<file path="config.mk">
export PLATFORM = ihp-sg13g2
export DESIGN_NAME = dmem_arbiter
export DESIGN_NICKNAME = d
export VERILOG_FILES = /design/src/rtl/dmem_arb_pkg.sv /design/src/rtl/rr_arb2.sv /design/src/rtl/dmem_arbiter.sv
export SDC_FILE = /design/constraint.sdc
export NUM_CORES = 1
export LEC_CHECK = 0
export BUFFER_PORTS_ARGS = -buffer_cell sg13g2_buf_2
export CAP_MARGIN = 40
export CORE_ASPECT_RATIO = 0.7
export CORE_MARGIN = 20
export CORE_UTILIZATION = 35
export DETAILED_ROUTE_END_ITERATION = 16
export PLACE_DENSITY = 0.59
export RECOVER_POWER = 100
export SYNTH_ARGS = -nofsm -noshare
export SYNTH_HDL_FRONTEND = slang
export SYNTH_SLANG_ARGS = --single-unit
</file>
<file path="constraint.sdc">
create_clock -name clk -period 1.4 [get_ports clk]
set_input_delay 0.21 -clock clk [delete_from_list [all_inputs] [get_ports clk]]
set_output_delay 0.21 -clock clk [all_outputs]
set_load 0.02 [all_outputs]
</file>
<file path="src/rtl/dmem_arb_pkg.sv">
// Shared definitions for the two-port data-memory arbiter.
// Holds the FSM state encoding, port identifiers and default widths.
package dmem_arb_pkg;

    localparam int ADDR_W_DEF = 16;
    localparam int DATA_W_DEF = 16;

    // Port identifiers as carried in the latched grant id
    localparam logic PORT_CPU = 1'b0;
    localparam logic PORT_DBG = 1'b1;

    // Sequencer states; the enum documents the encoding, the FSM uses the constants
    typedef enum logic [1:0] {
        IDLE  = 2'd0,
        ISSUE = 2'd1,
        DONE  = 2'd2
    } state_e;

    localparam logic [1:0] ST_IDLE  = 2'd0;
    localparam logic [1:0] ST_ISSUE = 2'd1;
    localparam logic [1:0] ST_DONE  = 2'd2;

    // A word access starting on an odd byte address
    function automatic logic is_misaligned(input logic byte_acc, input logic addr_lsb);
        return ~byte_acc & addr_lsb;
    endfunction

endpackage

</file>
<file path="src/rtl/rr_arb2.sv">
// Two-way round-robin picker. On a tie the port that did not win last time
// is chosen; a single requester always wins. The pointer moves on update.
module rr_arb2
    import dmem_arb_pkg::*;
(
    input  logic       clk,
    input  logic       rst,
    input  logic [1:0] req,
    input  logic       update,
    output logic       grant,
    output logic       valid
);

    logic last_grant_reg;

    // Pick a winner from the current requests and the last grant
    always_comb begin
        valid = |req;
        if (req == 2'b11) begin
            grant = ~last_grant_reg;
        end else begin
            grant = req[1];
        end
    end

    // Remember who won; reset favours port 0 on the first tie
    always_ff @(posedge clk) begin
        if (rst) begin
            last_grant_reg <= PORT_DBG;
        end else if (update && valid) begin
            last_grant_reg <= grant;
        end
    end

endmodule

</file>
<file path="src/rtl/dmem_arbiter.sv">
// Two-port arbiter and sequencer in front of the 512x8 data memory.
// Port 0 is the CPU load/store stage, port 1 the debug/DMA loader.
// Each access: IDLE (arbitrate, latch) -> ISSUE (drive memory) -> DONE (ack).
// Optional feature macro: DMEM_ARB_ALIGN_CHECK_EN rejects odd word accesses
// with an error ack and no memory strobes.
module dmem_arbiter
    import dmem_arb_pkg::*;
#(
    parameter int ADDR_W = ADDR_W_DEF,
    parameter int DATA_W = DATA_W_DEF
) (
    input  logic              clk,
    input  logic              rst,

    input  logic              p0_req,
    input  logic              p0_we,
    input  logic              p0_byte,
    input  logic [ADDR_W-1:0] p0_addr,
    input  logic [DATA_W-1:0] p0_wdata,
    output logic              p0_ack,
    output logic [DATA_W-1:0] p0_rdata,
    output logic              p0_err,

    input  logic              p1_req,
    input  logic              p1_we,
    input  logic              p1_byte,
    input  logic [ADDR_W-1:0] p1_addr,
    input  logic [DATA_W-1:0] p1_wdata,
    output logic              p1_ack,
    output logic [DATA_W-1:0] p1_rdata,
    output logic              p1_err,

    output logic              mem_enable,
    output logic [ADDR_W-1:0] mem_addr,
    output logic [DATA_W-1:0] mem_wdata,
    output logic              mem_write,
    output logic              mem_read,
    output logic              mem_byte,
    input  logic [DATA_W-1:0] mem_rdata
);

    logic [1:0]        state_reg;
    logic [1:0]        state_next;

    logic              id_reg;
    logic              we_reg;
    logic              byte_reg;
    logic [ADDR_W-1:0] addr_reg;
    logic [DATA_W-1:0] wdata_reg;
    logic              err_reg;

    logic [1:0]        req_vec;
    logic              grant;
    logic              grant_valid;
    logic              arb_update;

    logic              sel_we;
    logic              sel_byte;
    logic [ADDR_W-1:0] sel_addr;
    logic [DATA_W-1:0] sel_wdata;
    logic              sel_err;

    logic              issue;
    logic              done_ok;
    logic [1:0]        ack_vec;
    logic [DATA_W-1:0] rdata_vec      [2];
    logic [DATA_W-1:0] rdata_hold_reg [2];

    assign req_vec    = {p1_req, p0_req};
    assign arb_update = (state_reg == ST_IDLE) && grant_valid;

    rr_arb2 u_rr_arb2 (
        .clk    (clk),
        .rst    (rst),
        .req    (req_vec),
        .update (arb_update),
        .grant  (grant),
        .valid  (grant_valid)
    );

    // Route the winning port's request fields toward the latch
    always_comb begin
        sel_we    = grant ? p1_we    : p0_we;
        sel_byte  = grant ? p1_byte  : p0_byte;
        sel_addr  = grant ? p1_addr  : p0_addr;
        sel_wdata = grant ? p1_wdata : p0_wdata;
`ifdef DMEM_ARB_ALIGN_CHECK_EN
        sel_err   = is_misaligned(sel_byte, sel_addr[0]);
`else
        sel_err   = 1'b0;
`endif
    end

    // Sequencer next state; a rejected access skips the memory cycle
    always_comb begin
        state_next = state_reg;
        case (state_reg)
            ST_IDLE: begin
                if (grant_valid) begin
                    state_next = sel_err ? ST_DONE : ST_ISSUE;
                end
            end
            ST_ISSUE: state_next = ST_DONE;
            ST_DONE:  state_next = ST_IDLE;
            default:  state_next = ST_IDLE;
        endcase
    end

    // State register and request latch, captured only on a grant
    always_ff @(posedge clk) begin
        if (rst) begin
            state_reg <= ST_IDLE;
            id_reg    <= PORT_CPU;
            we_reg    <= 1'b0;
            byte_reg  <= 1'b0;
            addr_reg  <= '0;
            wdata_reg <= '0;
            err_reg   <= 1'b0;
        end else begin
            state_reg <= state_next;
            if (arb_update) begin
                id_reg    <= grant;
                we_reg    <= sel_we;
                byte_reg  <= sel_byte;
                addr_reg  <= sel_addr;
                wdata_reg <= sel_wdata;
                err_reg   <= sel_err;
            end
        end
    end

    // Memory strobes are live only in ISSUE, even if reset lands on that cycle
    assign issue      = (state_reg == ST_ISSUE);
    assign mem_enable = issue;
    assign mem_write  = issue & we_reg;
    assign mem_read   = issue & ~we_reg;
    assign mem_byte   = issue & byte_reg;
    assign mem_addr   = issue ? addr_reg  : '0;
    assign mem_wdata  = issue ? wdata_reg : '0;

    // An in-flight request hit by reset never sees its ack
    assign done_ok = (state_reg == ST_DONE) && !rst;

    genvar gi;
    generate
        for (gi = 0; gi < 2; gi++) begin : g_port
            logic load;
            assign ack_vec[gi]   = done_ok && (id_reg == 1'(gi));
            assign load          = ack_vec[gi] && !we_reg && !err_reg;
            // Read data goes straight through with the ack, then is held
            assign rdata_vec[gi] = load ? mem_rdata : rdata_hold_reg[gi];

            // Keep the last returned word visible between acks
            always_ff @(posedge clk) begin
                if (rst) begin
                    rdata_hold_reg[gi] <= '0;
                end else if (load) begin
                    rdata_hold_reg[gi] <= mem_rdata;
                end
            end
        end
    endgenerate

    assign p0_ack   = ack_vec[0];
    assign p1_ack   = ack_vec[1];
    assign p0_rdata = rdata_vec[0];
    assign p1_rdata = rdata_vec[1];

`ifdef DMEM_ARB_ALIGN_CHECK_EN
    assign p0_err = ack_vec[0] & err_reg;
    assign p1_err = ack_vec[1] & err_reg;
`else
    assign p0_err = 1'b0;
    assign p1_err = 1'b0;
`endif

endmodule

</file>
==> impl_metrics.env, run 1 <==
export IMPL_startpoint_type="flop"
export IMPL_path_cells="nor2_2, nand3b_1, buf_4, buf_8, mux2_1, buf_8"
export IMPL_p_comb_share_pct=11.9
export IMPL_crit_fanout=8
export IMPL_rows=32
export IMPL_synth_seq_cells=70
export IMPL_drv_slew=0
export IMPL_vias=4050
export IMPL_area_delta_synth_final_pct=38.7
export IMPL_synth_top_area_share_pct=43.2
export IMPL_slew_headroom_pct=90.0
export IMPL_dp_cells=705
export IMPL_die_x_um=220
export IMPL_worstPathRequired_ns=1.19
export IMPL_ff2ff_setup_slack_ns=0.12
export IMPL_startpoint="state_reg[0]"
export IMPL_final_cell_mix="buf_2, and2_1, tiehi"
export IMPL_grt_setup_unrepaired="yes"
export IMPL_synthCells=450
export IMPL_setup_worst_path_end_class="output port"
export IMPL_cts_buffers=17
export IMPL_nets=823
export IMPL_cap_violations=0
export IMPL_busiest_layer="Metal2"
export IMPL_clk_path_buf_depth=2
export IMPL_largest_register_ffs=32
export IMPL_dieArea_mm2=0.0365
export IMPL_cp_top_family="buffers and inverters"
export IMPL_worstReg2RegStart="state_reg[1]"
export IMPL_grt_use_total_pct=7.07
export IMPL_fin_cells=743
export IMPL_start_util_pct=36.6
export IMPL_period_minus_slack_ns=1.41
export IMPL_die_h_um=166
export IMPL_wl_um=19400
export IMPL_cp_num_cells=6
export IMPL_clkSinkCount=70
export IMPL_power_switching_uw=1170
export IMPL_clkLatencyLatePin_ns=0.29
export IMPL_grt_max_degree=17
export IMPL_cts_tree="built"
export IMPL_yosysWarningCount=1
export IMPL_worst_slew_pin_transition_ns=0.250
export IMPL_ys_seq_area_share_pct=43.2
export IMPL_grt_util_metal4_pct=0
export IMPL_leakagePower_uw=0.744
export IMPL_drive_above_1_share_pct=28.7
export IMPL_io_buffers=157
export IMPL_status="complete, but fails checks"
export IMPL_clkPwrFrac_pct=40.3
export IMPL_crit_slowest_cell="dfrbpq_2"
export IMPL_place_congestion=0.523
export IMPL_synth_cell_types=25
export IMPL_pwr_share_seq_pct=47.8
export IMPL_swShare_pct=19.2
export IMPL_power_uw=6120
export IMPL_ff2ff_path_depth=7
export IMPL_grt_pass1_vias=4362
export IMPL_antenna_found_initial=0
export IMPL_cts_root_buf="buf_8"
export IMPL_htreeDepth=4
export IMPL_wl_per_cell_um=26.1
export IMPL_hold_viol=0
export IMPL_drtAntennaViolNets=0
export IMPL_fin_crit_sh_pct=101
export IMPL_setup_viol=1
export IMPL_clock_skew_ns=0.00476
export IMPL_core_area_mm2=0.0217
export IMPL_hold_path_class="in -> reg"
export IMPL_finalWorstSetupSlack_ns=-0.0116
export IMPL_violations="max-fanout violations, negative setup slack"
export IMPL_post_dp_hpwl_um=15600
export IMPL_cp_buffers_inverters=3
export IMPL_netlist_top_cells_area="dfrbpq_1, mux2_1, a221oi_1"
export IMPL_drc_errors=0
export IMPL_taps=0
export IMPL_worstSetupPathType="reg -> out"
export IMPL_mostFrequentLayoutCell="buf_2"
export IMPL_worst_setup_hold_path_clk_slew_ns=0.03
export IMPL_io_pins=160
export IMPL_internal_power_uw=4940
export IMPL_critical_path_most_common_cell="buf_8"
export IMPL_grtUsagemetal3_pct=10.8
export IMPL_yosysTopAreaCell="dfrbpq_1"
export IMPL_worst_ir_drop_vdd_v=0.0163
export IMPL_endpoint="p0_rdata[7]"
export IMPL_grt_pass1_wl_um=29800
export IMPL_synthesis_area_mm2=0.00794
export IMPL_drv_fanout=1
export IMPL_syn_area_per_cell_um2=17.6
export IMPL_grt_use_metal2_pct=18.3
export IMPL_placed_cell_area_mm2=0.00982
export IMPL_drt_iter0_drc=205
export IMPL_slowest_delay_ns=0.20
export IMPL_crit_arrival_ns=1.20
export IMPL_max_freq_ghz=0.708
export IMPL_grt_overflow=0
export IMPL_worstReg2RegEnd="addr_reg[14]"
export IMPL_n_antenna_cell=0
export IMPL_tns_ns=-0.0116
export IMPL_routed_via_density=5.45
export IMPL_stdcell_area_mm2=0.0110
export IMPL_dr_pass1_iters=4
export IMPL_power_per_cell_area_mw_per_mm2=555
==> worst min path at each step <==
stage / startpoint / endpoint / slack [ns] / depth (start not counted)
CTS: p0_wdata[9] / wdata_reg[9] / 0.08 / 3
global route: p0_wdata[7] / wdata_reg[7] / 0.08 / 3
global placement: wdata_reg[6] / wdata_reg[6] / 0.29 / 2
finish: p0_wdata[9] / wdata_reg[9] / 0.11 / 3
detailed placement: wdata_reg[5] / wdata_reg[5] / 0.29 / 2
floorplan: addr_reg[0] / addr_reg[0] / 0.28 / 2
==> per-stage QoR <==
step           worst slack, ns  utilization [%]  hold slack [ns]
3_5_place_dp             0.145             45.2            0.294
2_1_floorplan            0.371                -            0.281
6_report               -0.0116             50.7            0.106
3_3_place_gp             0.164             45.2            0.294
5_1_grt                -0.0844             50.7           0.0832
4_1_cts                0.00115             49.6           0.0831
==> cell type report <==
type,instances,area (um^2)
Sequential cell,70,3430
Tie cell,72,523
Clock buffer,17,749
Timing Repair Buffer,248,2460
Fill cell,1279,10700
Clock inverter,10,54.4
Inverter,36,203
Multi-Input combinational cell,290,3590
==> worst reg2reg max path, delay by kind of cell, from the launching register on <==
kind / cells / stage delay (ns)
compound gates: 2 / 0.24
simple gates: 1 / 0.17
buf+inv: 4 / 0.54
flops: 1 / 0.18
==> timing repair <==
action | in CTS | in global routing
gates resized for setup | 18 | 23
hold buffers | 0 | 0
setup buffers | 7 | 5
pin swaps | 2 | 3
endpoints found under the hold margin | 0 | 0
endpoints found under the setup margin | 46 | 56
==> power groups by stage <==
stage          registers [uW]  clock network [uW]  logic, uW
2_1_floorplan            2930                   0        435
6_report                 2920                2470        726
3_3_place_gp             2950                   0        675
3_5_place_dp             2950                   0        683
5_1_grt                  2930                2600        802
4_1_cts                  2920                2530        699
==> logic make-up (layout without fill, tap and decap cells) <==
logic type / count (synthesis) / after routing / synth area share (%)
simple gates: 120 / 120 / 13.7
flops: 70 / 70 / 43.2
other cells: 2 / 72 / 0.183
mux: 64 / 64 / 14.6
buf+inv: 88 / 311 / 11.5
compound gates: 106 / 106 / 16.8
==> metal layers <==
layer   wire (um)  vias up
Metal5          8        -
Metal4        311        6
Metal3       8080       62
Metal2      11000     1820
Metal1          -     2162
==> synth_stat cells, drive strengths merged <==
| master | count |
|---|---|
| or2 | 1 |
| inv | 36 |
| and3 | 1 |
| nor2b | 36 |
| nor2 | 5 |
| tielo | 1 |
| nand3 | 2 |
| tiehi | 1 |
| nand2b | 1 |
| a221oi | 68 |
| and2 | 70 |
| buf | 52 |
| nand2 | 3 |
| a21oi | 2 |
| mux2 | 64 |
| dfrbpq | 70 |
| o21ai | 36 |
| nand3b | 1 |
Note: power is estimated with default switching activity, not from simulation.
==> run 2: changes to the inputs <==
--- a/config.mk
+++ b/config.mk
@@ -9,9 +9,9 @@
 export CAP_MARGIN = 40
 export CORE_ASPECT_RATIO = 0.7
 export CORE_MARGIN = 20
-export CORE_UTILIZATION = 35
+export CORE_UTILIZATION = 55
 export DETAILED_ROUTE_END_ITERATION = 16
-export PLACE_DENSITY = 0.59
+export PLACE_DENSITY = 0.87
 export RECOVER_POWER = 100
 export SYNTH_ARGS = -nofsm -noshare
 export SYNTH_HDL_FRONTEND = slang
==> impl_metrics.env, run 2 (synthesis gave the netlist of run 1 again) <==
export IMPL_status="complete, but fails checks"
export IMPL_violations="max-fanout violations"
export IMPL_crit_arrival_ns=1.18
export IMPL_setup_worst_path_end_class="output port"
export IMPL_fin_crit_sh_pct=99.3
export IMPL_drtAntennaViolNets=0
export IMPL_final_cell_mix="buf_2, buf_1, and2_1, tiehi"
export IMPL_routed_via_density=5.66
export IMPL_post_dp_hpwl_um=15700
export IMPL_dieArea_mm2=0.0258
export IMPL_die_x_um=184
export IMPL_core_area_mm2=0.0135
export IMPL_power_per_cell_area_mw_per_mm2=558
export IMPL_die_h_um=141
export IMPL_finalWorstSetupSlack_ns=0.00991
export IMPL_hold_viol=0
export IMPL_worst_ir_drop_vdd_v=0.00415
export IMPL_setup_viol=0
export IMPL_cts_root_buf="buf_8"
export IMPL_drv_slew=0
export IMPL_period_minus_slack_ns=1.39
export IMPL_cts_tree="built"
export IMPL_dr_pass1_iters=4
export IMPL_hold_buffers=0
export IMPL_antenna_found_initial=0
export IMPL_worst_setup_hold_path_clk_slew_ns=0.03
export IMPL_grt_pass1_wl_um=29500
export IMPL_taps=0
export IMPL_placed_cell_area_mm2=0.00983
export IMPL_max_freq_ghz=0.719
export IMPL_area_delta_synth_final_pct=37.5
export IMPL_ff2ff_setup_slack_ns=0.15
export IMPL_worst_slew_pin_transition_ns=0.206
export IMPL_grt_use_total_pct=10.1
export IMPL_hold_path_class="in -> reg"
export IMPL_grt_max_degree=17
export IMPL_leakagePower_uw=0.254
export IMPL_io_pins=160
export IMPL_clkLatencyLatePin_ns=0.29
export IMPL_drive_above_1_share_pct=26.4
export IMPL_hp_start="p0_wdata[10]"
export IMPL_grt_use_metal2_pct=27.2
export IMPL_startpoint_type="flop"
export IMPL_n_antenna_cell=0
export IMPL_mostFrequentLayoutCell="buf_2"
export IMPL_worstPathRequired_ns=1.19
export IMPL_clock_skew_ns=0.00725
export IMPL_stdcell_area_mm2=0.0109
export IMPL_worstReg2RegEnd="wdata_reg[8]"
export IMPL_clkSinkCount=70
export IMPL_grt_pass1_vias=4346
export IMPL_busiest_layer="Metal2"
export IMPL_grt_setup_unrepaired="yes"
export IMPL_drc_errors=0
export IMPL_ff2ff_path_depth=6
export IMPL_grt_overflow=0
export IMPL_clk_path_buf_depth=2
export IMPL_grtUsagemetal3_pct=14.5
export IMPL_min_path_cells=3
export IMPL_largest_register_ffs=32
export IMPL_cts_buffers=17
export IMPL_drv_fanout=1
export IMPL_whs_endpoint="wdata_reg[10]"
export IMPL_wl_um=19600
export IMPL_nets=826
export IMPL_start_util_pct=58.8
export IMPL_io_buffers=157
export IMPL_slew_headroom_pct=91.8
export IMPL_wl_per_cell_um=26.2
export IMPL_vias=4223
export IMPL_grt_util_metal4_pct=0.247
export IMPL_worstReg2RegStart="state_reg[1]"
export IMPL_htreeDepth=4
export IMPL_drt_iter0_drc=315
export IMPL_worstSetupPathType="reg -> out"
export IMPL_place_congestion=0.578
export IMPL_post_place_ws_ns=0.157
export IMPL_rows=25
export IMPL_cap_violations=0
export IMPL_crit_fanout=7
run 2: cell types whose count changed in the layout (fill, tap and decap cells not counted), sizes merged:
cell,change
buf,+3
run 2: what timing repair did:
action | in CTS | in global routing
setup buffers | 6 | 2
resized for setup | 15 | 17
pin swaps | 2 | 1
endpoints found under the setup margin | 60 | 57
run 2: layout make-up:
cell class / instances / area [um^2]
multi-input combinational: 290 / 3590
sequential: 70 / 3430
fill: 545 / 2600
timing repair buffer: 251 / 2370
clock buffer: 17 / 749
tie: 72 / 523
inverter: 36 / 203
clock inverter: 10 / 54.4
run 2: how the worst max path moves through the flow:
stage,from,to,slack (ns),cells after the start
4_1_cts,state_reg[1],p0_rdata[11],-0.005,6
3_3_place_gp,rst,p1_rdata[15],0.19,7
6_report,state_reg[1],p0_rdata[11],0.01,6
5_1_grt,state_reg[1],p0_rdata[11],-0.04,6
3_5_place_dp,rst,p0_rdata[11],0.16,7
2_1_floorplan,rst,p0_rdata[0],0.37,6
run 2: routing by layer:
layer	wire [um]	up-vias
Metal2	11200	1921
Metal3	7780	129
Metal4	630	4
Metal5	3	-
Metal1	-	2169
run 2: critical path, cell delays in order, from the launching register on:
cell and delay [ns]:
dfrbpq_2 0.19, nor2b_2 0.11, nand3b_1 0.13, buf_8 0.12, buf_8 0.09, mux2_1 0.17
buf_8 0.10
run 2: where the power goes:
group	switching [uW]	total, uW	internal [uW]
Sequential	50.7	2930	2880
Combinational	392	713	321
Clock	722	2450	1730
run 2: per-stage QoR:
stage | hold slack, ns | instances | utilization, % | total power [uW] | setup TNS, ns
2_1_floorplan | 0.281 | 520 | - | 3360 | 0
3_3_place_gp | 0.293 | 711 | 72.7 | 3590 | 0
3_5_place_dp | 0.299 | 711 | 72.7 | 3620 | 0
4_1_cts | 0.0897 | 744 | 79.5 | 6100 | -0.00478
5_1_grt | 0.0928 | 746 | 80.8 | 6270 | -0.339
6_report | 0.110 | 746 | 80.8 | 6090 | 0
==> run 3: changes to the inputs <==
--- a/config.mk
+++ b/config.mk
@@ -5,13 +5,14 @@
 export SDC_FILE = /design/constraint.sdc
 export NUM_CORES = 1
 export LEC_CHECK = 0
+export ABC_AREA = 1
 export BUFFER_PORTS_ARGS = -buffer_cell sg13g2_buf_2
 export CAP_MARGIN = 40
 export CORE_ASPECT_RATIO = 0.7
 export CORE_MARGIN = 20
 export CORE_UTILIZATION = 55
 export DETAILED_ROUTE_END_ITERATION = 16
-export PLACE_DENSITY = 0.87
+export PLACE_DENSITY = 0.88
 export RECOVER_POWER = 100
 export SYNTH_ARGS = -nofsm -noshare
 export SYNTH_HDL_FRONTEND = slang
==> impl_metrics.env, run 3 <==
export IMPL_hold_path_class="in -> reg"
export IMPL_worstPathRequired_ns=1.61
export IMPL_crit_slowest_cell="dfrbpq_2"
export IMPL_drv_slew=0
export IMPL_clkSinkCount=70
export IMPL_synth_common_cells="nand2_1, nor2b_1, dfrbpq_1"
export IMPL_slowest_delay_ns=0.21
export IMPL_vias=5299
export IMPL_fin_crit_sh_pct=115
export IMPL_power_uw=5220
export IMPL_fin_hold_ws_ns=0.0625
export IMPL_cts_buffers=17
export IMPL_synthCells=506
export IMPL_n_antenna_cell=0
export IMPL_setup_worst_path_end_class="flop"
export IMPL_io_buffers=157
export IMPL_dieArea_mm2=0.0245
export IMPL_leakagePower_uw=0.193
export IMPL_grt_pass1_vias=5227
export IMPL_final_cell_mix="buf_2, buf_1, nor2b_1"
export IMPL_period_minus_slack_ns=1.61
export IMPL_drv_fanout=1
export IMPL_synthesis_area_mm2=0.00739
export IMPL_slew_headroom_pct=90.7
export IMPL_die_x_um=179
export IMPL_start_util_pct=59.0
export IMPL_routed_via_density=5.87
export IMPL_worst_setup_hold_path_clk_slew_ns=0.04
export IMPL_drt_iter0_drc=438
export IMPL_cts_tree="built"
export IMPL_area_delta_synth_final_pct=50.7
export IMPL_rows=24
export IMPL_yosysTopAreaCell="dfrbpq_1"
export IMPL_syn_area_per_cell_um2=14.6
export IMPL_antenna_found_initial=0
export IMPL_crit_fanout=7
export IMPL_htreeDepth=4
export IMPL_clkPwrFrac_pct=28.7
export IMPL_path_cells="nor3_2, buf_8, buf_16, buf_8, nand4_1, buf_1, buf_1, buf_1, buf_1, buf_1, buf_1, buf_1, buf_1, buf_2, nand2_2"
export IMPL_place_congestion=0.576
export IMPL_synth_cell_types=21
export IMPL_grt_setup_unrepaired="yes"
export IMPL_startpoint_type="flop"
export IMPL_drc_errors=0
export IMPL_critical_path_most_common_cell="buf_1"
export IMPL_netlist_top_cells_area="dfrbpq_1, nor2b_1, nand2_1"
export IMPL_post_dp_hpwl_um=15100
export IMPL_grt_use_total_pct=13.5
export IMPL_wl_um=25100
export IMPL_clk_path_buf_depth=2
export IMPL_finalWorstSetupSlack_ns=-0.210
export IMPL_internal_power_uw=4110
export IMPL_stdcell_area_mm2=0.0111
export IMPL_post_place_ws_ns=0.0540
export IMPL_cts_root_buf="buf_4"
export IMPL_wl_per_cell_um=27.8
export IMPL_die_h_um=137
export IMPL_violations="max-fanout violations, negative setup slack"
export IMPL_setup_viol=50
export IMPL_worst_ir_drop_vdd_v=0.0158
export IMPL_power_switching_uw=1110
export IMPL_io_pins=160
export IMPL_yosysWarningCount=1
export IMPL_max_freq_ghz=0.621
export IMPL_placed_cell_area_mm2=0.00934
export IMPL_nets=982
export IMPL_fillers=404
export IMPL_crit_arrival_ns=1.82
export IMPL_synth_top_area_share_pct=46.4
export IMPL_taps=0
export IMPL_grt_pass1_wl_um=37600
export IMPL_core_area_mm2=0.0125
export IMPL_drtAntennaViolNets=0
export IMPL_cap_violations=0
export IMPL_clkLatencyLatePin_ns=0.33
export IMPL_worstSetupPathType="reg -> reg"
export IMPL_yosys_most_used_dff="dfrbpq_1"
export IMPL_hold_viol=0
export IMPL_synth_seq_cells=70
export IMPL_mostFrequentLayoutCell="buf_2"
export IMPL_power_per_cell_area_mw_per_mm2=468
export IMPL_worst_slew_pin_transition_ns=0.232
export IMPL_pwr_share_seq_pct=56.1
export IMPL_dr_pass1_iters=5
export IMPL_grt_max_degree=17
export IMPL_drive_above_1_share_pct=28.4
export IMPL_post_route_util_pct=88.8
export IMPL_status="complete, but fails checks"
export IMPL_swShare_pct=21.3
export IMPL_largest_register_ffs=32
export IMPL_grt_overflow=0
export IMPL_p_comb_share_pct=15.2
export IMPL_clock_skew_ns=0.00765
export IMPL_ys_seq_area_share_pct=46.4
run 3: cell types whose count changed in the layout (fill, tap and decap cells not counted), moves of 28 or more:
cell	change
nand2_1	+75
and2_1	-69
a221oi_1	-68
nor2b_1	+67
buf_1	+66
mux2_1	-64
nor2_1	+35
nand3_1	+33
inv_1	-32
nand4_1	+32
nor3_1	+28
run 3: what timing repair did:
item	CTS	global route
setup buffers	134	18
hold buffers	0	0
setup endpoints to repair	64	75
resized for setup	49	40
pin swaps	29	5
run 3: layout make-up:
type | count | area, um^2 | share of cell area, %
tie | 72 | 523 | 4.69
timing repair buffer | 343 | 3270 | 29.3
inverter | 8 | 65.3 | 0.586
multi-input combinational | 382 | 3410 | 30.6
clock buffer | 17 | 392 | 3.52
clock inverter | 10 | 54.4 | 0.489
sequential | 70 | 3430 | 30.8
run 3: layer usage:
metal / GRT usage, % / part of all wire [%] / wire, um / up-vias
Metal4: 2.07 / 12 / 2940 / 2
Metal5: 0 / 0.068 / 17 / -
Metal1: - / - / - / 2432
Metal2: 35.7 / 51 / 12800 / 2464
Metal3: 18.2 / 37 / 9390 / 401
run 3: worst max-delay path: cells and delay by family (launching register included):
family                 cells  cell delay, ns
buffers and inverters     12            0.94
AND/OR/NAND/NOR            3            0.35
flip-flops                 1            0.21
run 3: cell families (layout without fill, tap and decap cells):
kind of cell           count (synthesis)  in the layout  synth area share [%]
AND/OR/NAND/NOR                      346            346                  40.4
flip-flops                            70             70                  46.4
buffers and inverters                 52            378                  8.59
AO/OA/AOI/OAI                         36             36                  4.42
other                                  2             72                 0.196
run 3: final timing paths:
path,slack [ns],start,endpoint,cells after the start
setup / recovery,-0.21,state_reg[0],rdata_hold_reg[1][0],15
hold / removal,0.06,rst,state_reg[0],2
setup reg to reg,-0.21,state_reg[0],rdata_hold_reg[1][0],15
hold reg to reg,0.30,rdata_hold_reg[0][7],rdata_hold_reg[0][7],2
run 3: power by group through the flow:
stage          sequential (uW)  clock, uW  combinational [uW]
6_report                  2930       1500                 791
5_1_grt                   2930       1590                 854
4_1_cts                   2920       1480                 721
3_5_place_dp              2950          0                 676
3_3_place_gp              2940          0                 653
2_1_floorplan             2930          0                 462
run 3: metrics by stage:
step / cells / TNS (ns)
6_report: 902 / -6.21
3_5_place_dp: 761 / 0
2_1_floorplan: 576 / 0
5_1_grt: 902 / -10.13
4_1_cts: 921 / -2.78
3_3_place_gp: 761 / 0
